This run uses the ASAP7 PDK with modified .lib files. The gates' delay, capacitance and power values were changed, so the results differ from those of the original ASAP7. The other PDK files (.lef, .gds, wire RC) are unchanged.

File: src/rtl/wb_sram_slave_pkg.sv
// Shared definitions for the Wishbone classic responder in front of a synchronous SRAM.
// Holds the FSM state encoding, the wait-state limit and the window-decode helper.
package wb_sram_slave_pkg;

    typedef enum logic [1:0] {
        WBS_IDLE   = 2'd0,
        WBS_ACCESS = 2'd1,
        WBS_WAIT   = 2'd2,
        WBS_RESP   = 2'd3
    } wbs_state_t;

    localparam int WBS_MAX_WAIT_STATES = 7;

    // The span is 33 bits wide so that a window covering all 4 GiB still compares correctly.
    function automatic logic wbs_in_window(input logic [31:0] offset,
                                           input logic [1:0]  adr_lsb,
                                           input int          addr_width);
        logic [32:0] span;
        span = 33'd4 << addr_width;
        return ({1'b0, offset} < span) && (adr_lsb == 2'b00);
    endfunction

endpackage

File: src/rtl/wb_sram_slave.sv
// Wishbone classic responder that maps a BASE_ADDR window onto a single-port synchronous SRAM.
// Each transfer runs IDLE -> ACCESS -> [WAIT] -> RESP, with registered ack/err.
module wb_sram_slave
    import wb_sram_slave_pkg::*;
#(
    parameter logic [31:0] BASE_ADDR   = 32'h8000_0000,
    parameter int          ADDR_WIDTH  = 20,
    parameter int          WAIT_STATES = 0
) (
    input  logic                  clk,
    input  logic                  rst_n,
    input  logic                  wb_cyc_i,
    input  logic                  wb_stb_i,
    input  logic                  wb_we_i,
    input  logic [31:0]           wb_adr_i,
    input  logic [31:0]           wb_dat_i,
    input  logic [3:0]            wb_sel_i,
    output logic [31:0]           wb_dat_o,
    output logic                  wb_ack_o,
    output logic                  wb_err_o,
    output logic                  sram_ce,
    output logic                  sram_we,
    output logic [ADDR_WIDTH-1:0] sram_addr,
    output logic [31:0]           sram_wdata,
    output logic [3:0]            sram_be,
    input  logic [31:0]           sram_rdata
);

    localparam int WAIT_CLAMPED = (WAIT_STATES > WBS_MAX_WAIT_STATES) ? WBS_MAX_WAIT_STATES
                                                                      : WAIT_STATES;
    localparam logic [2:0] WAIT_LOAD = 3'((WAIT_CLAMPED > 0) ? WAIT_CLAMPED - 1 : 0);

    wbs_state_t            state_q, state_d;
    logic [2:0]            cnt_q, cnt_d;
    logic                  we_q, we_d;
    logic                  ack_q, ack_d;
    logic                  err_q, err_d;
    logic [31:0]           rdat_q, rdat_d;
    logic                  sram_ce_q, sram_ce_d;
    logic                  sram_we_q, sram_we_d;
    logic [ADDR_WIDTH-1:0] sram_addr_q, sram_addr_d;
    logic [31:0]           sram_wdata_q, sram_wdata_d;
    logic [3:0]            sram_be_q, sram_be_d;
    logic [31:0]           offset;
    logic                  in_range;

    always_comb begin
        offset       = wb_adr_i - BASE_ADDR;
        in_range     = wbs_in_window(offset, wb_adr_i[1:0], ADDR_WIDTH);
        state_d      = state_q;
        cnt_d        = cnt_q;
        we_d         = we_q;
        ack_d        = 1'b0;
        err_d        = 1'b0;
        rdat_d       = rdat_q;
        sram_ce_d    = 1'b0;
        sram_we_d    = sram_we_q;
        sram_addr_d  = sram_addr_q;
        sram_wdata_d = sram_wdata_q;
        sram_be_d    = sram_be_q;

        case (state_q)
            WBS_IDLE: begin
                if (wb_cyc_i && wb_stb_i) begin
                    we_d = wb_we_i;
                    if (in_range) begin
                        state_d      = WBS_ACCESS;
                        sram_ce_d    = 1'b1;
                        sram_we_d    = wb_we_i;
                        sram_addr_d  = offset[ADDR_WIDTH+1:2];
                        sram_wdata_d = wb_dat_i;
                        sram_be_d    = wb_we_i ? wb_sel_i : 4'b1111;
                    end else begin
                        state_d = WBS_RESP;
                        err_d   = 1'b1;
                    end
                end
            end
            // Dropping cyc abandons the transfer; stb is deliberately not looked at here.
            WBS_ACCESS: begin
                if (!wb_cyc_i) begin
                    state_d = WBS_IDLE;
                end else if (WAIT_CLAMPED == 0) begin
                    state_d = WBS_RESP;
                    ack_d   = 1'b1;
                end else begin
                    state_d = WBS_WAIT;
                    cnt_d   = WAIT_LOAD;
                end
            end
            WBS_WAIT: begin
                if (!wb_cyc_i) begin
                    state_d = WBS_IDLE;
                end else if (cnt_q == 3'd0) begin
                    state_d = WBS_RESP;
                    ack_d   = 1'b1;
                end else begin
                    cnt_d = cnt_q - 3'd1;
                end
            end
            WBS_RESP: begin
                state_d = WBS_IDLE;
                if (ack_q && !we_q) begin
                    rdat_d = sram_rdata;
                end
            end
            default: state_d = WBS_IDLE;
        endcase
    end

    always_ff @(posedge clk or negedge rst_n) begin
        if (!rst_n) begin
            state_q      <= WBS_IDLE;
            cnt_q        <= 3'd0;
            we_q         <= 1'b0;
            ack_q        <= 1'b0;
            err_q        <= 1'b0;
            rdat_q       <= 32'h0;
            sram_ce_q    <= 1'b0;
            sram_we_q    <= 1'b0;
            sram_addr_q  <= '0;
            sram_wdata_q <= 32'h0;
            sram_be_q    <= 4'h0;
        end else begin
            state_q      <= state_d;
            cnt_q        <= cnt_d;
            we_q         <= we_d;
            ack_q        <= ack_d;
            err_q        <= err_d;
            rdat_q       <= rdat_d;
            sram_ce_q    <= sram_ce_d;
            sram_we_q    <= sram_we_d;
            sram_addr_q  <= sram_addr_d;
            sram_wdata_q <= sram_wdata_d;
            sram_be_q    <= sram_be_d;
        end
    end

    // Read data is passed straight through during the ack cycle, then held in rdat_q.
    assign wb_dat_o   = (state_q == WBS_RESP && ack_q && !we_q) ? sram_rdata : rdat_q;
    assign wb_ack_o   = ack_q;
    assign wb_err_o   = err_q;
    assign sram_ce    = sram_ce_q;
    assign sram_we    = sram_we_q;
    assign sram_addr  = sram_addr_q;
    assign sram_wdata = sram_wdata_q;
    assign sram_be    = sram_be_q;

endmodule

File: config.mk
export PLATFORM = asap7
export DESIGN_NAME = wb_sram_slave
export DESIGN_NICKNAME = d
export VERILOG_FILES = /design/src/rtl/wb_sram_slave_pkg.sv /design/src/rtl/wb_sram_slave.sv
export SDC_FILE = /design/constraint.sdc
export NUM_CORES = 1
export LEC_CHECK = 0
export BC_NLDM_LIB_FILES = /design/modified/asap7sc7p5t_AO_RVT_FF_nldm_211120.lib /design/modified/asap7sc7p5t_INVBUF_RVT_FF_nldm_220122.lib /design/modified/asap7sc7p5t_OA_RVT_FF_nldm_211120.lib /design/modified/asap7sc7p5t_SIMPLE_RVT_FF_nldm_211120.lib /design/modified/asap7sc7p5t_SEQ_RVT_FF_nldm_220123.lib
export BUFFER_PORTS_ARGS = -buffer_cell BUFx2_ASAP7_75t_R
export CAP_MARGIN = 20
export CORE_MARGIN = 0.5
export CORE_UTILIZATION = 54
export CORNER = BC
export DETAILED_ROUTE_END_ITERATION = 8
export GPL_ROUTABILITY_DRIVEN = 0
export PLACE_DENSITY = 0.85
export SKIP_CTS_REPAIR_TIMING = 1
export SLEW_MARGIN = 10
export SYNTH_ARGS = -nofsm -noshare
export SYNTH_HDL_FRONTEND = slang
export SYNTH_SLANG_ARGS = --single-unit
File: constraint.sdc
# times in ps, capacitances in fF
create_clock -name clk -period 700 [get_ports clk]
set_clock_uncertainty 5 [all_clocks]
set_input_delay 140 -clock clk [delete_from_list [all_inputs] [get_ports clk]]
set_output_delay 140 -clock clk [all_outputs]
set_load 10 [all_outputs]
File: asap7_excerpts/config.mk
# From asap7/config.mk (excerpt)
# A value set with ?= is a default, which the design's own settings replace.
export DONT_USE_CELLS          = *x1p*_ASAP7* *xp*_ASAP7*
export DONT_USE_CELLS          += SDF* ICG*
export IO_PLACER_H             ?= M4
export IO_PLACER_V             ?= M5
export MIN_ROUTING_LAYER       ?= M2
export MIN_CLK_ROUTING_LAYER   ?= M4
export MAX_ROUTING_LAYER       ?= M7
File: asap7_excerpts/tech.lef
# From asap7/lef/asap7_tech_1x_201209.lef (excerpt)
LAYER M2
  TYPE ROUTING ;
  DIRECTION HORIZONTAL ;
  WIDTH 0.018 ;
  PITCH 0.045 0.036 ;
END M2
LAYER M3
  TYPE ROUTING ;
  DIRECTION VERTICAL ;
  PITCH 0.036 ;
  WIDTH 0.018 ;
END M3
LAYER M4
  TYPE ROUTING ;
  DIRECTION HORIZONTAL ;
  PITCH 0.048 ;
  WIDTH 0.024 ;
END M4
LAYER M5
  TYPE ROUTING ;
  DIRECTION VERTICAL ;
  PITCH 0.048 ;
  WIDTH 0.024 ;
END M5
LAYER M6
  TYPE ROUTING ;
  DIRECTION HORIZONTAL ;
  PITCH 0.064 ;
  WIDTH 0.032 ;
END M6
LAYER M7
  TYPE ROUTING ;
  DIRECTION VERTICAL ;
  PITCH 0.064 ;
  WIDTH 0.032 ;
  TYPE ROUTING ;
  DIRECTION VERTICAL ;
END M7
# From asap7/lef/asap7sc7p5t_28_R_1x_220121a.lef (excerpt)
SITE asap7sc7p5t
  CLASS CORE ;
  SIZE 0.054 BY 0.270 ;
END asap7sc7p5t
File: asap7_excerpts/setRC.tcl
# From asap7/setRC.tcl (excerpt)
# kohm/um and fF/um, for estimates until the routed wires are extracted.
set_layer_rc -layer M2 -resistance 4.62311E-02 -capacitance 1.84542E-01
set_layer_rc -layer M3 -resistance 3.63251E-02 -capacitance 1.53955E-01
set_layer_rc -layer M4 -resistance 2.03083E-02 -capacitance 1.89434E-01
set_layer_rc -layer M5 -resistance 1.93005E-02 -capacitance 1.71593E-01
set_layer_rc -layer M6 -resistance 1.18619E-02 -capacitance 1.76146E-01
set_layer_rc -layer M7 -resistance 1.25311E-02 -capacitance 1.47030E-01
set_wire_rc -signal -resistance 3.23151E-02 -capacitance 1.73323E-01
set_wire_rc -clock -resistance 5.13971E-02 -capacitance 1.44549E-01
File: asap7_excerpts/modified/cells.lib
/* modified .lib (not the original values) */
/* Excerpt of the modified library that the flow read. It holds, for a selection of cell families,
   the type with the most total area after synthesis of run 1. Some cells of the worst setup path
   after synthesis of run 1 are included. Delay tables are given for some arcs of that path, cut to
   the rows and columns near its slews and loads. Of an arc's conditions, only those that set its
   delay on the path are kept. The other tables are samples, cut to their first index points. Units
   and nominal conditions, the same in each file, are given once. Everything else is left out. */
/* /design/modified/asap7sc7p5t_AO_RVT_FF_nldm_211120.lib (modified) */
library (asap7sc7p5t_AO_RVT_FF_nldm_211120) {
  delay_model : table_lookup;
  capacitive_load_unit (1,ff);
  leakage_power_unit : "1pW";
  time_unit : "1ps";
  voltage_unit : "1V";
  nom_voltage : 0.77;
  lu_table_template (delay_template_7x7_x1) {
    variable_1 : input_net_transition;
    variable_2 : total_output_net_capacitance;
  }
  cell (AO21x1_ASAP7_75t_R) {
    area : 0.08748;
    leakage_power () {
      value : 75.4539;
    }
    pin (Y) {
      direction : output;
      function : "(A1 * A2) + (B)";
      timing () {
        related_pin : "B";
        timing_sense : positive_unate;
        timing_type : combinational;
        when : "(!A1 * A2)";
        cell_fall (delay_template_7x7_x1) {
          index_1 ("10, 20");
          index_2 ("5.76, 11.52");
          values ( \
            "35.0843, 51.3057", \
            "37.6694, 53.8773" \
          );
        }
      }
    }
    pin (A1) {
      direction : input;
      capacitance : 0.644808;
      rise_capacitance : 0.644808;
      fall_capacitance : 0.636061;
    }
    pin (A2) {
      direction : input;
      capacitance : 0.65954;
      rise_capacitance : 0.65954;
      fall_capacitance : 0.659361;
    }
    pin (B) {
      direction : input;
      capacitance : 0.659842;
      rise_capacitance : 0.651891;
      fall_capacitance : 0.659842;
    }
  }
}
/* /design/modified/asap7sc7p5t_INVBUF_RVT_FF_nldm_220122.lib (modified) */
library (asap7sc7p5t_INVBUF_RVT_FF_nldm_211120) {
  lu_table_template (delay_template_7x7_x1) {
    variable_1 : input_net_transition;
    variable_2 : total_output_net_capacitance;
  }
  power_lut_template (power_template_7x7_x1) {
    variable_1 : input_transition_time;
    variable_2 : total_output_net_capacitance;
  }
  cell (BUFx2_ASAP7_75t_R) {
    area : 0.0729;
    pin (Y) {
      direction : output;
      function : "A";
      timing () {
        related_pin : "A";
        timing_sense : positive_unate;
        timing_type : combinational;
        cell_rise (delay_template_7x7_x1) {
          index_1 ("5, 10, 20");
          index_2 ("5.76, 11.52");
          values ( \
            "19.0544, 26.7368", \
            "20.5776, 28.2587", \
            "23.2585, 30.9384" \
          );
        }
      }
    }
    pin (A) {
      direction : input;
      capacitance : 0.490486;
      rise_capacitance : 0.490486;
      fall_capacitance : 0.4902;
    }
  }
  cell (BUFx3_ASAP7_75t_R) {
    area : 0.08748;
    leakage_power () {
      value : 116.114;
    }
    pin (Y) {
      direction : output;
      function : "A";
    }
    pin (A) {
      direction : input;
      capacitance : 0.589486;
      rise_capacitance : 0.589361;
      fall_capacitance : 0.589486;
    }
  }
  cell (INVx1_ASAP7_75t_R) {
    area : 0.04374;
    leakage_power () {
      value : 19.5697;
    }
    pin (Y) {
      direction : output;
      function : "!A";
      timing () {
        related_pin : "A";
        timing_sense : negative_unate;
        timing_type : combinational;
        cell_rise (delay_template_7x7_x1) {
          index_1 ("10, 20, 40, 80");
          index_2 ("2.88, 5.76, 11.52");
          values ( \
            "16.3647, 26.2441, 45.8504", \
            "20.8966, 30.7813, 50.3252", \
            "27.8729, 39.7912, 59.6449", \
            "37.5193, 53.5643, 77.6016" \
          );
        }
      }
      internal_power () {
        related_pin : "A";
        rise_power (power_template_7x7_x1) {
          index_1 ("5, 10, 20");
          index_2 ("0.72, 1.44");
          values ( \
            "0.10928, 0.112548", \
            "0.105218, 0.107185", \
            "0.106637, 0.107405" \
          );
        }
      }
    }
    pin (A) {
      direction : input;
      capacitance : 0.69739;
      rise_capacitance : 0.697352;
      fall_capacitance : 0.69739;
    }
  }
}
/* /design/modified/asap7sc7p5t_OA_RVT_FF_nldm_211120.lib (modified) */
library (asap7sc7p5t_OA_RVT_FF_nldm_211120) {
  lu_table_template (delay_template_7x7_x1) {
    variable_1 : input_net_transition;
    variable_2 : total_output_net_capacitance;
  }
  power_lut_template (power_template_7x7_x1) {
    variable_1 : input_transition_time;
    variable_2 : total_output_net_capacitance;
  }
  cell (OAI21x1_ASAP7_75t_R) {
    area : 0.11664;
    leakage_power () {
      value : 52.1975;
    }
    pin (Y) {
      direction : output;
      function : "(!A1 * !A2) + (!B)";
      timing () {
        related_pin : "A1";
        timing_sense : negative_unate;
        timing_type : combinational;
        cell_rise (delay_template_7x7_x1) {
          index_1 ("5, 10, 20");
          index_2 ("0.72, 1.44, 2.88");
          values ( \
            "10.2925, 12.8791, 17.8834", \
            "12.3249, 14.8708, 19.8905", \
            "15.7166, 18.8656, 24.2426" \
          );
        }
      }
      internal_power () {
        related_pin : "B";
        when : "(!A1 * A2)";
        rise_power (power_template_7x7_x1) {
          index_1 ("5, 10, 20");
          index_2 ("0.72, 1.44");
          values ( \
            "0.277965, 0.28334", \
            "0.271526, 0.274769", \
            "0.271603, 0.274064" \
          );
        }
      }
    }
    pin (A1) {
      direction : input;
      capacitance : 1.02854;
      rise_capacitance : 1.02854;
      fall_capacitance : 1.01668;
    }
    pin (A2) {
      direction : input;
      capacitance : 0.895504;
      rise_capacitance : 0.894416;
      fall_capacitance : 0.895504;
    }
    pin (B) {
      direction : input;
      capacitance : 1.14448;
      rise_capacitance : 1.14396;
      fall_capacitance : 1.14448;
    }
  }
}
/* /design/modified/asap7sc7p5t_SIMPLE_RVT_FF_nldm_211120.lib (modified) */
library (asap7sc7p5t_SIMPLE_RVT_FF_nldm_250407) {
  lu_table_template (delay_template_7x7) {
    variable_1 : input_net_transition;
    variable_2 : total_output_net_capacitance;
  }
  cell (AND3x1_ASAP7_75t_R) {
    area : 0.08748;
    cell_leakage_power : 49.0065;
    leakage_power () {
      value : 49.0065;
    }
    pin (Y) {
      direction : output;
      function : "(A * B * C)";
    }
    pin (A) {
      direction : input;
      capacitance : 0.561857;
      rise_capacitance : 0.561083;
      fall_capacitance : 0.561857;
    }
    pin (B) {
      direction : input;
      capacitance : 0.526704;
      rise_capacitance : 0.526704;
      fall_capacitance : 0.517097;
    }
    pin (C) {
      direction : input;
      capacitance : 0.555059;
      rise_capacitance : 0.555059;
      fall_capacitance : 0.544791;
    }
  }
  cell (AND4x1_ASAP7_75t_R) {
    area : 0.10206;
    pin (Y) {
      direction : output;
      function : "(A * B * C * D)";
      timing () {
        related_pin : "D";
        timing_sense : positive_unate;
        timing_type : combinational;
        cell_rise (delay_template_7x7) {
          index_1 ("80, 160");
          index_2 ("0.72, 1.44, 2.88");
          values ( \
            "21.9344, 24.4074, 28.5016", \
            "24.5347, 27.1477, 31.4061" \
          );
        }
      }
    }
    pin (A) {
      direction : input;
      capacitance : 0.565527;
      rise_capacitance : 0.564494;
      fall_capacitance : 0.565527;
    }
    pin (B) {
      direction : input;
      capacitance : 0.527919;
      rise_capacitance : 0.527919;
      fall_capacitance : 0.518852;
    }
    pin (C) {
      direction : input;
      capacitance : 0.526415;
      rise_capacitance : 0.526415;
      fall_capacitance : 0.516544;
    }
    pin (D) {
      direction : input;
      capacitance : 0.541848;
      rise_capacitance : 0.541848;
      fall_capacitance : 0.531349;
    }
  }
  cell (NAND2x1_ASAP7_75t_R) {
    area : 0.08748;
    cell_leakage_power : 69.3717;
    leakage_power () {
      value : 69.3717;
    }
    pin (Y) {
      direction : output;
      function : "(!A) + (!B)";
      timing () {
        related_pin : "A";
        timing_sense : negative_unate;
        timing_type : combinational;
        cell_rise (delay_template_7x7) {
          index_1 ("5, 10, 20");
          index_2 ("0.72, 1.44");
          values ( \
            "11.2447, 14.1479", \
            "13.6213, 16.5419", \
            "17.8267, 21.3018" \
          );
        }
      }
    }
    pin (A) {
      direction : input;
      capacitance : 0.917133;
      rise_capacitance : 0.917133;
      fall_capacitance : 0.888513;
    }
    pin (B) {
      direction : input;
      capacitance : 0.918467;
      rise_capacitance : 0.917099;
      fall_capacitance : 0.918467;
    }
  }
  cell (NOR2x1_ASAP7_75t_R) {
    area : 0.08748;
    cell_leakage_power : 33.0285;
    leakage_power () {
      value : 33.0285;
    }
    pin (Y) {
      direction : output;
      function : "(!A * !B)";
      timing () {
        related_pin : "B";
        timing_sense : negative_unate;
        timing_type : combinational;
        cell_fall (delay_template_7x7) {
          index_1 ("20, 40");
          index_2 ("0.72, 1.44");
          values ( \
            "9.42701, 12.2264", \
            "11.8943, 15.5331" \
          );
        }
      }
    }
    pin (A) {
      direction : input;
      capacitance : 0.947813;
      rise_capacitance : 0.915893;
      fall_capacitance : 0.947813;
    }
    pin (B) {
      direction : input;
      capacitance : 0.960645;
      rise_capacitance : 0.960645;
      fall_capacitance : 0.95894;
    }
  }
  cell (OR4x1_ASAP7_75t_R) {
    area : 0.10206;
    cell_leakage_power : 83.3139;
    leakage_power () {
      value : 83.3139;
    }
    pin (Y) {
      direction : output;
      function : "(A) + (B) + (C) + (D)";
      timing () {
        related_pin : "A";
        timing_sense : positive_unate;
        timing_type : combinational;
        cell_rise (delay_template_7x7) {
          index_1 ("5, 10, 20");
          index_2 ("0.72, 1.44, 2.88");
          values ( \
            "9.96841, 12.0266, 15.8866", \
            "11.3927, 13.4534, 17.3247", \
            "13.3561, 15.4579, 19.3621" \
          );
        }
      }
    }
    pin (A) {
      direction : input;
      capacitance : 0.604376;
      rise_capacitance : 0.604376;
      fall_capacitance : 0.60295;
    }
    pin (B) {
      direction : input;
      capacitance : 0.564553;
      rise_capacitance : 0.553972;
      fall_capacitance : 0.564553;
    }
    pin (C) {
      direction : input;
      capacitance : 0.563347;
      rise_capacitance : 0.551693;
      fall_capacitance : 0.563347;
    }
    pin (D) {
      direction : input;
      capacitance : 0.580008;
      rise_capacitance : 0.567336;
      fall_capacitance : 0.580008;
    }
  }
  cell (TIEHIx1_ASAP7_75t_R) {
    area : 0.04374;
    cell_leakage_power : 0.579447;
    leakage_power () {
      value : 0.579447;
    }
    pin (H) {
      direction : output;
      function : "1";
    }
  }
  cell (XOR2x2_ASAP7_75t_R) {
    area : 0.16038;
    cell_leakage_power : 94.632;
    leakage_power () {
      value : 94.632;
    }
    pin (Y) {
      direction : output;
      function : "(A * !B) + (!A * B)";
      timing () {
        related_pin : "A";
        timing_sense : non_unate;
        timing_type : combinational;
        cell_rise (delay_template_7x7) {
          index_1 ("5, 10");
          index_2 ("1.44, 2.88");
          values ( \
            "28.6345, 31.8392", \
            "30.4534, 33.6632" \
          );
        }
      }
    }
    pin (A) {
      direction : input;
      capacitance : 0.985868;
      rise_capacitance : 0.909532;
      fall_capacitance : 0.985868;
    }
    pin (B) {
      direction : input;
      capacitance : 1.07092;
      rise_capacitance : 1.07092;
      fall_capacitance : 1.06445;
    }
  }
}
/* /design/modified/asap7sc7p5t_SEQ_RVT_FF_nldm_220123.lib (modified) */
library (asap7sc7p5t_SEQ_RVT_FF_nldm_220123) {
  lu_table_template (delay_template_7x7) {
    variable_1 : input_net_transition;
    variable_2 : total_output_net_capacitance;
  }
  power_lut_template (passive_power_template_7x1) {
    variable_1 : input_transition_time;
  }
  cell (DFFASRHQNx1_ASAP7_75t_R) {
    area : 0.37908;
    leakage_power () {
      value : 194.484;
    }
    pin (QN) {
      direction : output;
      function : "IQN";
      timing () {
        related_pin : "CLK";
        timing_sense : non_unate;
        timing_type : rising_edge;
        cell_fall (delay_template_7x7) {
          index_1 ("5, 10, 20");
          index_2 ("0.72, 1.44");
          values ( \
            "50.7661, 56.2126", \
            "52.8959, 58.3493", \
            "56.791, 62.2357" \
          );
        }
      }
    }
    pin (CLK) {
      direction : input;
      capacitance : 0.452837;
      rise_capacitance : 0.452837;
      fall_capacitance : 0.452662;
      internal_power () {
        when : "(!D * !RESETN * !SETN * !QN)";
        rise_power (passive_power_template_7x1) {
          index_1 ("5, 10, 20");
          values ( \
            "0.264255, 0.260431, 0.256728" \
          );
        }
      }
    }
    pin (D) {
      direction : input;
      capacitance : 0.561086;
      rise_capacitance : 0.561086;
      fall_capacitance : 0.55846;
    }
    pin (RESETN) {
      direction : input;
      capacitance : 0.722618;
      rise_capacitance : 0.722618;
      fall_capacitance : 0.720273;
    }
    pin (SETN) {
      direction : input;
      capacitance : 1.04801;
      rise_capacitance : 1.0459;
      fall_capacitance : 1.04801;
    }
    ff (IQN,IQNN) {
      clear : "!SETN";
      clocked_on : "CLK";
      next_state : "!D";
      preset : "!RESETN";
    }
  }
}
# results with the modified .lib
# The excerpt's cells in the synthesized netlist of run 1
synth_cells_by_type:
  columns: ["lib_cell", "count", "total_area_um2"]
  rows:
  - ["DFFASRHQNx1", 98, 37.150]
  - ["OAI21x1", 52, 6.065]
  - ["INVx1", 76, 3.324]
  - ["AO21x1", 36, 3.149]
  - ["NOR2x1", 32, 2.799]
  - ["BUFx3", 12, 1.050]
  - ["BUFx2", 11, 0.802]
  - ["OR4x1", 3, 0.306]
  - ["AND3x1", 3, 0.262]
  - ["AND4x1", 2, 0.204]
  - ["XOR2x2", 1, 0.160]
  - ["NAND2x1", 1, 0.087]
  - ["TIEHIx1", 1, 0.044]
  - ["other types (12)", 73, 7.727]
  - ["total", 401, 63.131]

# Slew, load and delay along the worst setup path after synthesis of run 1
# OpenSTA, ideal clock, no wires.
synth_launch:
  path_kind: "flip-flop to output port"
  launch_clock_arrival_ps: 0.0
synth_path_arcs:
  columns: ["lib_cell", "arc", "edge_in_out", "input_slew_ps", "output_load_fF", "cell_delay_ps"]
  rows:
  - ["DFFASRHQNx1", "CLK->QN", "rise->fall", 0.0, 1.21, 52.4]
  - ["INVx1", "A->Y", "fall->rise", 24.4, 10.54, 49.1]
  - ["AND4x1", "D->Y", "rise->rise", 84.6, 0.49, 21.3]
  - ["BUFx2", "A->Y", "rise->rise", 8.1, 5.82, 20.1]
  - ["BUFx2", "A->Y", "rise->rise", 20.0, 9.61, 28.4]
  - ["NOR2x1", "B->Y", "rise->fall", 31.1, 0.66, 10.5]
  - ["AO21x1", "B->Y", "fall->fall", 11.9, 10.56, 49.1]
synth_path_end:
  t_arrival_ps: 230.8
  t_required_ps: 555.0
  slack_ps: 324.2

# results with the modified .lib
==> flow_metrics.env, run 1 <==
export IMPL_clkTransAtPathRegs_ps=18
export IMPL_cp_end_kind="primary output"
export IMPL_wl_per_cell_um=1.66
export IMPL_grt_pass1_vias=4600
export IMPL_drv_cap=0
export IMPL_cpPeakStageDelay_ps=80
export IMPL_cts_tree="done"
export IMPL_path_buf_inv=3
export IMPL_arrival_ps=324
export IMPL_ys_types=25
export IMPL_slew_viol_final=0
export IMPL_place_ws_ps=249
export IMPL_vias_per_cell=6.14
export IMPL_n_fill_cell=544
export IMPL_worstSetupPathType="register to primary output"
export IMPL_critPathLaunchType="register"
export IMPL_ys_ff_latch=98
export IMPL_seqCellArea_um2=37.1
export IMPL_drc=0
export IMPL_vias=4671
export IMPL_port_buffers=196
export IMPL_fin_crit_ps=469
export IMPL_yosysWarnings=1
export IMPL_leakagePower_nw=38.1
export IMPL_design_core_area_um2=113
export IMPL_drt_iter0_drc=117
export IMPL_worst_pin_slew_ps=233
export IMPL_routed_wirelength_mm=1.26
export IMPL_max_freq_mhz=2130
export IMPL_critical_path_max_fanout=63
export IMPL_ant_nets=0
export IMPL_final_period_utilization_pct=67.0
export IMPL_outcome="finished, final reports clean"
export IMPL_synth_avg_cell_area_um2=0.157
export IMPL_cts_buffer_depth=2
export IMPL_crit_path_cell_trace="INVx1 > AND4x1 > BUFx3 > NOR2x1 > AO21x1 > BUFx2"
export IMPL_timing_hold_ws_ps=49.5
export IMPL_fp_row_count=39
export IMPL_rsz0062_at_grt="false"
export IMPL_multiInputGateArea_um2=20.3
export IMPL_cts_made_buffers=9
export IMPL_clock_sinks=98
export IMPL_synth_cells=401
export IMPL_clock_latency_ps=46
export IMPL_drive_above_1_share_pct=40.3
export IMPL_cp_required_ps=555
export IMPL_synth_seq_area_share_pct=58.8
export IMPL_relSlewSlack_pct=27.1
export IMPL_initial_core_util_pct=55.8
export IMPL_grt_ovfl_total=0
export IMPL_p_per_area_mw_per_mm2=5640
export IMPL_cts_root_buffer="BUFx4"
export IMPL_dieWidth_um=11.8
export IMPL_syn_to_final_growth_pct=31.7
export IMPL_diodes=0
export IMPL_final_common_cell="BUFx2"
export IMPL_grt_usage_pct=11.4
export IMPL_die_y_um=11.8
export IMPL_max_vdd_ir_drop_mv=4.61
export IMPL_crit_family="buffers and inverters"
export IMPL_hold_path_class="register to register"
export IMPL_fin_nets=785
export IMPL_layout_common_cells="BUFx2, DFFASRHQNx1, TIEHIx1"
export IMPL_grt_max_degree=74
export IMPL_top_level_ports=197
export IMPL_final_hold_viol_count=0
export IMPL_worst_slack_ps=231
export IMPL_dpl_hpwl_um=960
export IMPL_grt_pass1_wl_mm=2.05
export IMPL_setup_violations=0
export IMPL_dr_pass1_iters=3
export IMPL_setup_tns_ps=0
export IMPL_dpl_cell_area_um2=81.8
export IMPL_critPathSlowestCell="DFFASRHQNx1"
export IMPL_netlist_area_um2=63.1
export IMPL_dieArea_um2=140
export IMPL_post_route_cell_area_um2=83.1
export IMPL_htree_levels=3
[power breakdown]
part           total, mW  leakage (nW)  internal [mW]  switching [mW]
logic              0.198          25.4         0.0533           0.144
registers          0.183          12.0          0.170          0.0129
clock network     0.0877         0.775         0.0271          0.0606
total              0.469          38.1          0.251           0.218
[synth_stat cells]
cell / number / area, µm²
OA21x2: 56 / 5.72
AO21x1: 36 / 3.15
AND2x2: 1 / 0.0875
INVx1: 76 / 3.32
OR4x1: 3 / 0.306
AND5x1: 1 / 0.117
AND4x1: 2 / 0.204
NAND2x1: 1 / 0.0875
AOI22x1: 4 / 0.583
AND3x1: 3 / 0.262
BUFx2: 11 / 0.802
NOR3x1: 1 / 0.160
XOR2x2: 1 / 0.160
BUFx4: 1 / 0.102
DFFASRHQNx1: 98 / 37.1
BUFx4f: 1 / 0.117
BUFx3: 12 / 1.05
BUFx5: 2 / 0.233
TIEHIx1: 1 / 0.0437
NOR2x1: 32 / 2.80
OA211x2: 1 / 0.117
OR5x1: 2 / 0.233
OR2x2: 2 / 0.175
OAI21x1: 52 / 6.07
OR3x1: 1 / 0.0875
[routing by layer]
metal	part of all wire, %	global-route usage (%)	wire length (µm)	vias up
M7	0	0	0	-
M6	0	0	0	0
M5	7.0	5.20	88	0
M4	14	5.39	183	116
M3	47	22.1	598	389
M2	31	24.5	393	2428
M1	-	-	-	1738
[area by class of cell]
type / count / area share (%)
sequential: 98 / 44.7
multi-input combinational: 199 / 24.5
timing repair buffer: 198 / 17.4
tie: 98 / 5.16
inverter: 76 / 4.00
tap: 78 / 2.74
clock buffer: 11 / 1.28
clock inverter: 3 / 0.263
[final timing paths]
kind                                 start        endpoint  slack (ps)  cells after the start
worst max-delay path            state_q[0]    wb_dat_o[14]         231                      6
worst min-delay path            sram_be[1]      sram_be[1]          49                      1
max in group asynchronous            rst_n  sram_wdata[20]         499                      2
min in group asynchronous            rst_n    sram_addr[9]          84                      1
worst max register to register  state_q[1]  sram_wdata[29]         293                      4
worst min register to register  sram_be[1]      sram_be[1]          49                      1
[per-stage QoR]
step	util, %	std cells	power (mW)
2_1_floorplan	-	498	0.342
3_3_place_gp	72.3	747	0.382
3_5_place_dp	72.3	747	0.385
4_1_cts	73.5	761	0.469
5_1_grt	73.5	761	0.483
6_report	73.5	761	0.469
[registers in the layout, indices dropped and copies added, names as in the netlist]
| signal | cells |
|---|---|
| cnt_q | 3 |
| state_q | 2 |
| rdat_q | 32 |
| we_q | 1 |
| sram_wdata | 32 |
| sram_ce | 1 |
| wb_err_o | 1 |
| wb_ack_o | 1 |
| sram_we | 1 |
| sram_addr | 20 |
| sram_be | 4 |
[cell families (layout without fill, tap and decap cells)]
group,after synthesis,after routing,share of synthesized area [%]
AOI/OAI and AO/OA,149,149,24.8
buffers and inverters,103,288,8.91
DFF,98,98,58.8
and+or+nand+nor,49,49,7.16
other,1,98,0.0693
xor gates and xnor gates,1,1,0.254
Power figures use the tool's default switching activity.
==> run 2, diff against run 1 <==
--- a/config.mk
+++ b/config.mk
@@ -5,15 +5,16 @@
 export SDC_FILE = /design/constraint.sdc
 export NUM_CORES = 1
 export LEC_CHECK = 0
+export ABC_AREA = 1
 export BC_NLDM_LIB_FILES = /design/modified/asap7sc7p5t_AO_RVT_FF_nldm_211120.lib /design/modified/asap7sc7p5t_INVBUF_RVT_FF_nldm_220122.lib /design/modified/asap7sc7p5t_OA_RVT_FF_nldm_211120.lib /design/modified/asap7sc7p5t_SIMPLE_RVT_FF_nldm_211120.lib /design/modified/asap7sc7p5t_SEQ_RVT_FF_nldm_220123.lib
 export BUFFER_PORTS_ARGS = -buffer_cell BUFx2_ASAP7_75t_R
 export CAP_MARGIN = 20
 export CORE_MARGIN = 0.5
-export CORE_UTILIZATION = 54
+export CORE_UTILIZATION = 52
 export CORNER = BC
 export DETAILED_ROUTE_END_ITERATION = 8
 export GPL_ROUTABILITY_DRIVEN = 0
-export PLACE_DENSITY = 0.85
+export PLACE_DENSITY = 0.8
 export SKIP_CTS_REPAIR_TIMING = 1
 export SLEW_MARGIN = 10
 export SYNTH_ARGS = -nofsm -noshare
==> constraint.sdc (replaced) <==
# times in ps, capacitances in fF
create_clock -name clk -period 450 [get_ports clk]
set_clock_uncertainty 5 [all_clocks]
set_input_delay 90 -clock clk [delete_from_list [all_inputs] [get_ports clk]]
set_output_delay 90 -clock clk [all_outputs]
set_load 10 [all_outputs]
# results with the modified .lib
==> flow_metrics.env, run 2 <==
export IMPL_outcome="finished, final reports clean"
export IMPL_cts_root_buffer="BUFx4"
export IMPL_wl_m2_um=450
export IMPL_intPower_uw=413
export IMPL_diodes=0
export IMPL_critPathLaunchType="register"
export IMPL_worst_pin_slew_ps=194
export IMPL_critPathSlowestCell="DFFASRHQNx1"
export IMPL_cts_buffer_depth=2
export IMPL_fp_row_count=43
export IMPL_synth_comb_area_leader="simple AND/OR/NAND/NOR gates"
export IMPL_synth_most_common_cell="INVx1"
export IMPL_dr_pass1_iters=3
export IMPL_top_level_ports=197
export IMPL_ant_nets=0
export IMPL_netlist_area_um2=73.1
export IMPL_hold_path_class="primary input to register"
export IMPL_max_vdd_ir_drop_mv=2.64
export IMPL_port_buffers=196
export IMPL_drive_above_1_share_pct=40.3
export IMPL_fin_crit_ps=401
export IMPL_cp_end_kind="primary output"
export IMPL_cts_tree="done"
export IMPL_n_fill_cell=732
export IMPL_drc=0
export IMPL_dieWidth_um=12.9
export IMPL_grt_max_degree=60
export IMPL_design_core_area_um2=137
export IMPL_cts_made_buffers=9
export IMPL_synth_area_leader_cell="DFFASRHQNx1"
export IMPL_synth_cells=523
export IMPL_slew_viol_final=0
export IMPL_synth_commonest_cells="INVx1, NOR2x1, DFFASRHQNx1"
export IMPL_clock_sinks=98
export IMPL_synthAdderAreaFrac_pct=0
export IMPL_multiInputGateArea_um2=27.5
export IMPL_crit_path_cell_trace="NOR2x1 > AND3x1 > BUFx6f > NOR2x1 > AO21x1 > BUFx2"
export IMPL_critical_path_max_fanout=52
export IMPL_layout_common_cells="BUFx2, INVx1, NOR2x1"
export IMPL_routed_wirelength_mm=1.31
export IMPL_synth_area_top_cells="DFFASRHQNx1, NOR2x1, NOR2x2, INVx1, AND2x2"
export IMPL_seqCellArea_um2=37.1
export IMPL_yosysWarnings=1
export IMPL_arrival_ps=306
export IMPL_switchingPower_uw=446
export IMPL_wl_m4_um=159
export IMPL_vias_per_cell=5.52
export IMPL_final_period_utilization_pct=89.0
export IMPL_ys_ff_latch=98
export IMPL_drt_iter0_drc=92
export IMPL_worstSetupPathType="register to primary output"
export IMPL_seq_power_share_pct=32.7
export IMPL_syn_to_final_growth_pct=27.8
export IMPL_crit_top_cell="NOR2x1"
export IMPL_fin_nets=918
export IMPL_clkTransAtPathRegs_ps=19
export IMPL_dpl_hpwl_mm=1.03
export IMPL_async_reset_ff_share_pct=100
export IMPL_vias=4992
export IMPL_dieArea_um2=165
export IMPL_final_common_cell="BUFx2"
export IMPL_synth_compound_area_share_pct=5.04
export IMPL_final_hold_viol_count=0
export IMPL_die_y_um=12.9
export IMPL_p_per_area_mw_per_mm2=9190
export IMPL_synthSimpleGateAreaFrac_pct=32.3
export IMPL_ys_types=20
export IMPL_setup_violations=0
export IMPL_wl_per_cell_um=1.44
export IMPL_initial_core_util_pct=53.5
export IMPL_cpPeakStageDelay_ps=75
export IMPL_grt_usage_pct=10.0
export IMPL_combinationalPowerShare_pct=50.2
export IMPL_relSlewSlack_pct=39.3
export IMPL_total_power_uw=858
export IMPL_p_clk_share_pct=17.1
export IMPL_top_layer="M5"
export IMPL_leakagePower_nw=37.8
export IMPL_synth_avg_cell_area_um2=0.140
export IMPL_synthFlopType="DFFASRHQNx1"
export IMPL_rsz0062_at_grt="false"
export IMPL_yosysTopAreaCellShare_pct=50.8
export IMPL_grt_pass1_wl_mm=2.15
export IMPL_cp_required_ps=355
export IMPL_setup_tns_ps=0
export IMPL_grt_pass1_vias=5043
export IMPL_synth_seq_area_share_pct=50.8
export IMPL_grt_ovfl_total=0
export IMPL_switching_share_pct=51.9
export IMPL_clock_latency_ps=46
export IMPL_max_freq_mhz=2500
export IMPL_htree_levels=3
export IMPL_drv_cap=0
export IMPL_wl_m3_um=622
export IMPL_synth_xor_area_share_pct=0.219
==> run 2: per-layer routing <==
| metal | up-vias | track usage, % |
|---|---|---|
| M7 | - | 0 |
| M6 | 0 | 0 |
| M5 | 0 | 3.82 |
| M4 | 115 | 3.90 |
| M3 | 342 | 19.5 |
| M2 | 2573 | 22.4 |
| M1 | 1962 | - |
==> run 2: stage by stage <==
| step | instance area [µm²] | std cells | setup WS [ps] | utilization (%) | hold WS (ps) |
|---|---|---|---|---|---|
| 6_report | 93.4 | 904 | 49.3 | 68.4 | 49.0 |
| 5_1_grt | 93.4 | 904 | 39.6 | 68.4 | 45.9 |
| 2_1_floorplan | 77.4 | 620 | 145 | - | 45.8 |
| 4_1_cts | 93.4 | 904 | 58.8 | 68.4 | 47.6 |
| 3_3_place_gp | 92.0 | 888 | 120 | 67.3 | 47.5 |
| 3_5_place_dp | 92.0 | 888 | 114 | 67.3 | 48.9 |
==> run 2: kinds of logic (layout without fill, tap and decap cells) <==
| group | after synthesis | in the layout |
|---|---|---|
| xor gates and xnor gates | 1 | 1 |
| other | 1 | 98 |
| AOI/OAI and AO/OA | 40 | 40 |
| buffers and inverters | 148 | 346 |
| and+or+nand+nor | 235 | 235 |
| DFF | 98 | 98 |
==> run 2: path summary, 6_finish.rpt <==
path | end | slack (ps) | depth (start not counted) | start
min in group asynchronous | sram_wdata[14] | 51 | 1 | rst_n
max reg2reg | sram_addr[6] | 185 | 6 | state_q[0]
min reg2reg | sram_we | 49 | 1 | sram_we
max in group asynchronous | rdat_q[17] | 292 | 2 | rst_n
min | rdat_q[30] | 49 | 2 | sram_rdata[30]
max | wb_dat_o[16] | 49 | 6 | state_q[0]
==> run 2: power groups by stage <==
stage | logic, mW | registers (mW) | clock network (mW)
after CTS | 0.431 | 0.280 | 0.149
after global routing | 0.444 | 0.283 | 0.159
after floorplan | 0.347 | 0.280 | 0
after detailed placement | 0.430 | 0.285 | 0
after global placement | 0.426 | 0.285 | 0
final | 0.431 | 0.281 | 0.147
==> run 2: layout make-up <==
| class | instances | area share (%) |
|---|---|---|
| timing repair buffer | 201 | 15.9 |
| tap | 86 | 2.68 |
| clock inverter | 2 | 0.156 |
| inverter | 129 | 6.04 |
| clock buffer | 14 | 1.42 |
| tie | 98 | 4.59 |
| sequential | 98 | 39.8 |
| multi-input combinational | 276 | 29.4 |
==> run 2: critical path, delay by kind of cell (launching register included) <==
kind / cells / cell delay, ps
flops: 1 / 75
buf+inv: 2 / 59
simple gates: 3 / 78
compound gates: 1 / 24
==> run 3, diff against run 2 <==
--- a/config.mk
+++ b/config.mk
@@ -9,8 +9,9 @@
 export BC_NLDM_LIB_FILES = /design/modified/asap7sc7p5t_AO_RVT_FF_nldm_211120.lib /design/modified/asap7sc7p5t_INVBUF_RVT_FF_nldm_220122.lib /design/modified/asap7sc7p5t_OA_RVT_FF_nldm_211120.lib /design/modified/asap7sc7p5t_SIMPLE_RVT_FF_nldm_211120.lib /design/modified/asap7sc7p5t_SEQ_RVT_FF_nldm_220123.lib
 export BUFFER_PORTS_ARGS = -buffer_cell BUFx2_ASAP7_75t_R
 export CAP_MARGIN = 20
-export CORE_MARGIN = 0.5
-export CORE_UTILIZATION = 52
+export CELL_PAD_IN_SITES_DETAIL_PLACEMENT = 0
+export CELL_PAD_IN_SITES_GLOBAL_PLACEMENT = 1
+export CORE_UTILIZATION = 40
 export CORNER = BC
 export DETAILED_ROUTE_END_ITERATION = 8
 export GPL_ROUTABILITY_DRIVEN = 0
# results with the modified .lib
==> flow_metrics.env, run 3 (same netlist as run 2, synthesis figures left out) <==
export IMPL_max_vdd_ir_drop_mv=3.34
export IMPL_grt_max_degree=55
export IMPL_port_buffers=196
export IMPL_drc=0
export IMPL_grt_ovfl_total=0
export IMPL_clkTransAtPathRegs_ps=24
export IMPL_diodes=0
export IMPL_cts_tree="done"
export IMPL_routed_wirelength_mm=1.44
export IMPL_dr_pass1_iters=2
export IMPL_clock_sinks=98
export IMPL_cp_end_kind="primary output"
export IMPL_cts_root_buffer="BUFx4"
export IMPL_setup_tns_ps=0
export IMPL_fin_crit_ps=392
export IMPL_syn_to_final_growth_pct=29.7
export IMPL_setup_violations=0
export IMPL_grt_usage_pct=7.47
export IMPL_p_per_area_mw_per_mm2=9630
export IMPL_dp_cells=900
export IMPL_fin_nets=918
export IMPL_n_fill_cell=987
export IMPL_worstSetupPathType="register to primary output"
export IMPL_wl_per_cell_um=1.57
export IMPL_ant_nets=0
export IMPL_final_common_cell="BUFx2"
export IMPL_grt_pass1_vias=4902
export IMPL_top_level_ports=197
export IMPL_arrival_ps=297
export IMPL_drive_above_1_share_pct=40.3
export IMPL_vias_per_cell=5.37
export IMPL_cp_required_ps=355
export IMPL_htree_levels=3
export IMPL_layout_common_cells="BUFx2, INVx1, NOR2x1"
export IMPL_initial_core_util_pct=41.1
export IMPL_fp_row_count=49
export IMPL_drv_cap=0
export IMPL_vias=4915
export IMPL_finalNonFillerCells=916
export IMPL_hold_path_class="primary input to async pin"
export IMPL_relSlewSlack_pct=51.2
export IMPL_dieWidth_um=15.5
export IMPL_critPathLaunchType="register"
export IMPL_leakagePower_nw=38.7
export IMPL_max_freq_mhz=2550
export IMPL_dieArea_um2=241
export IMPL_rsz0062_at_grt="false"
export IMPL_worst_pin_slew_ps=156
export IMPL_critical_path_max_fanout=27
export IMPL_grt_pass1_wl_mm=2.33
export IMPL_worst_r2r_setup_slack_ps=190
export IMPL_dpl_hpwl_mm=1.14
export IMPL_design_core_area_um2=178
export IMPL_slew_viol_final=0
export IMPL_die_y_um=15.5
export IMPL_dpl_cell_area_um2=92.4
export IMPL_final_hold_viol_count=0
export IMPL_drt_iter0_drc=122
export IMPL_outcome="finished, final reports clean"
export IMPL_cts_buffer_depth=2
export IMPL_cts_made_buffers=9
export IMPL_post_route_cell_area_um2=94.9
export IMPL_clock_latency_ps=48
export IMPL_final_period_utilization_pct=87.0
## run 3: area by class of cell
type | instances | area (µm²) | share of cell area (%)
Sequential cell | 98 | 37.1 | 39.2
Multi-Input combinational cell | 276 | 27.5 | 29.0
Timing Repair Buffer | 201 | 15.0 | 15.8
Inverter | 129 | 5.64 | 5.95
Tie cell | 98 | 4.29 | 4.52
Tap cell | 98 | 2.86 | 3.01
Clock buffer | 11 | 1.79 | 1.89
Clock inverter | 5 | 0.714 | 0.753
## run 3: metrics by stage
step	util, %	power (mW)	hold slack [ps]	setup WS, ps
6_report	53.3	0.914	40.2	58.4
5_1_grt	53.3	0.945	40.9	46.8
4_1_cts	53.3	0.919	43.8	59.5
3_5_place_dp	51.9	0.719	49.8	118
3_3_place_gp	51.9	0.715	47.8	126
2_1_floorplan	-	0.628	45.8	145
## run 3: per-layer routing
layer	part of all wire [%]	track usage [%]	vias up	wire, µm
M1	-	-	1962	-
M2	36	15.5	2557	516
M3	46	14.5	273	669
M4	9.0	2.81	123	130
M5	8.7	4.18	0	125
M6	0	0	0	0
M7	0	0	-	0
## run 3: where the power goes
| part | total [mW] | internal, mW | leakage [nW] | switching [mW] |
|---|---|---|---|---|
| clock | 0.202 | 0.0855 | 1.66 | 0.116 |
| combinational | 0.434 | 0.117 | 26.6 | 0.317 |
| sequential | 0.278 | 0.247 | 10.4 | 0.0313 |
## run 3: worst paths after layout
check | startpoint | to | depth (start not counted)
max in group asynchronous | rst_n | sram_addr[10] | 2
worst min-delay path | rst_n | sram_wdata[16] | 1
worst max register to register | state_q[0] | sram_wdata[25] | 6
min in group clk | sram_rdata[26] | rdat_q[26] | 2
worst min register to register | sram_we | sram_we | 1
worst max-delay path | state_q[0] | wb_dat_o[7] | 6
## run 3: worst max-delay path, stage by stage, from the launching register on
cell and delay (ps):
DFFASRHQNx1 75, NOR2x1 20, AND3x1 47, BUFx6f 32
NOR2x1 11, AO21x1 23, BUFx2 27
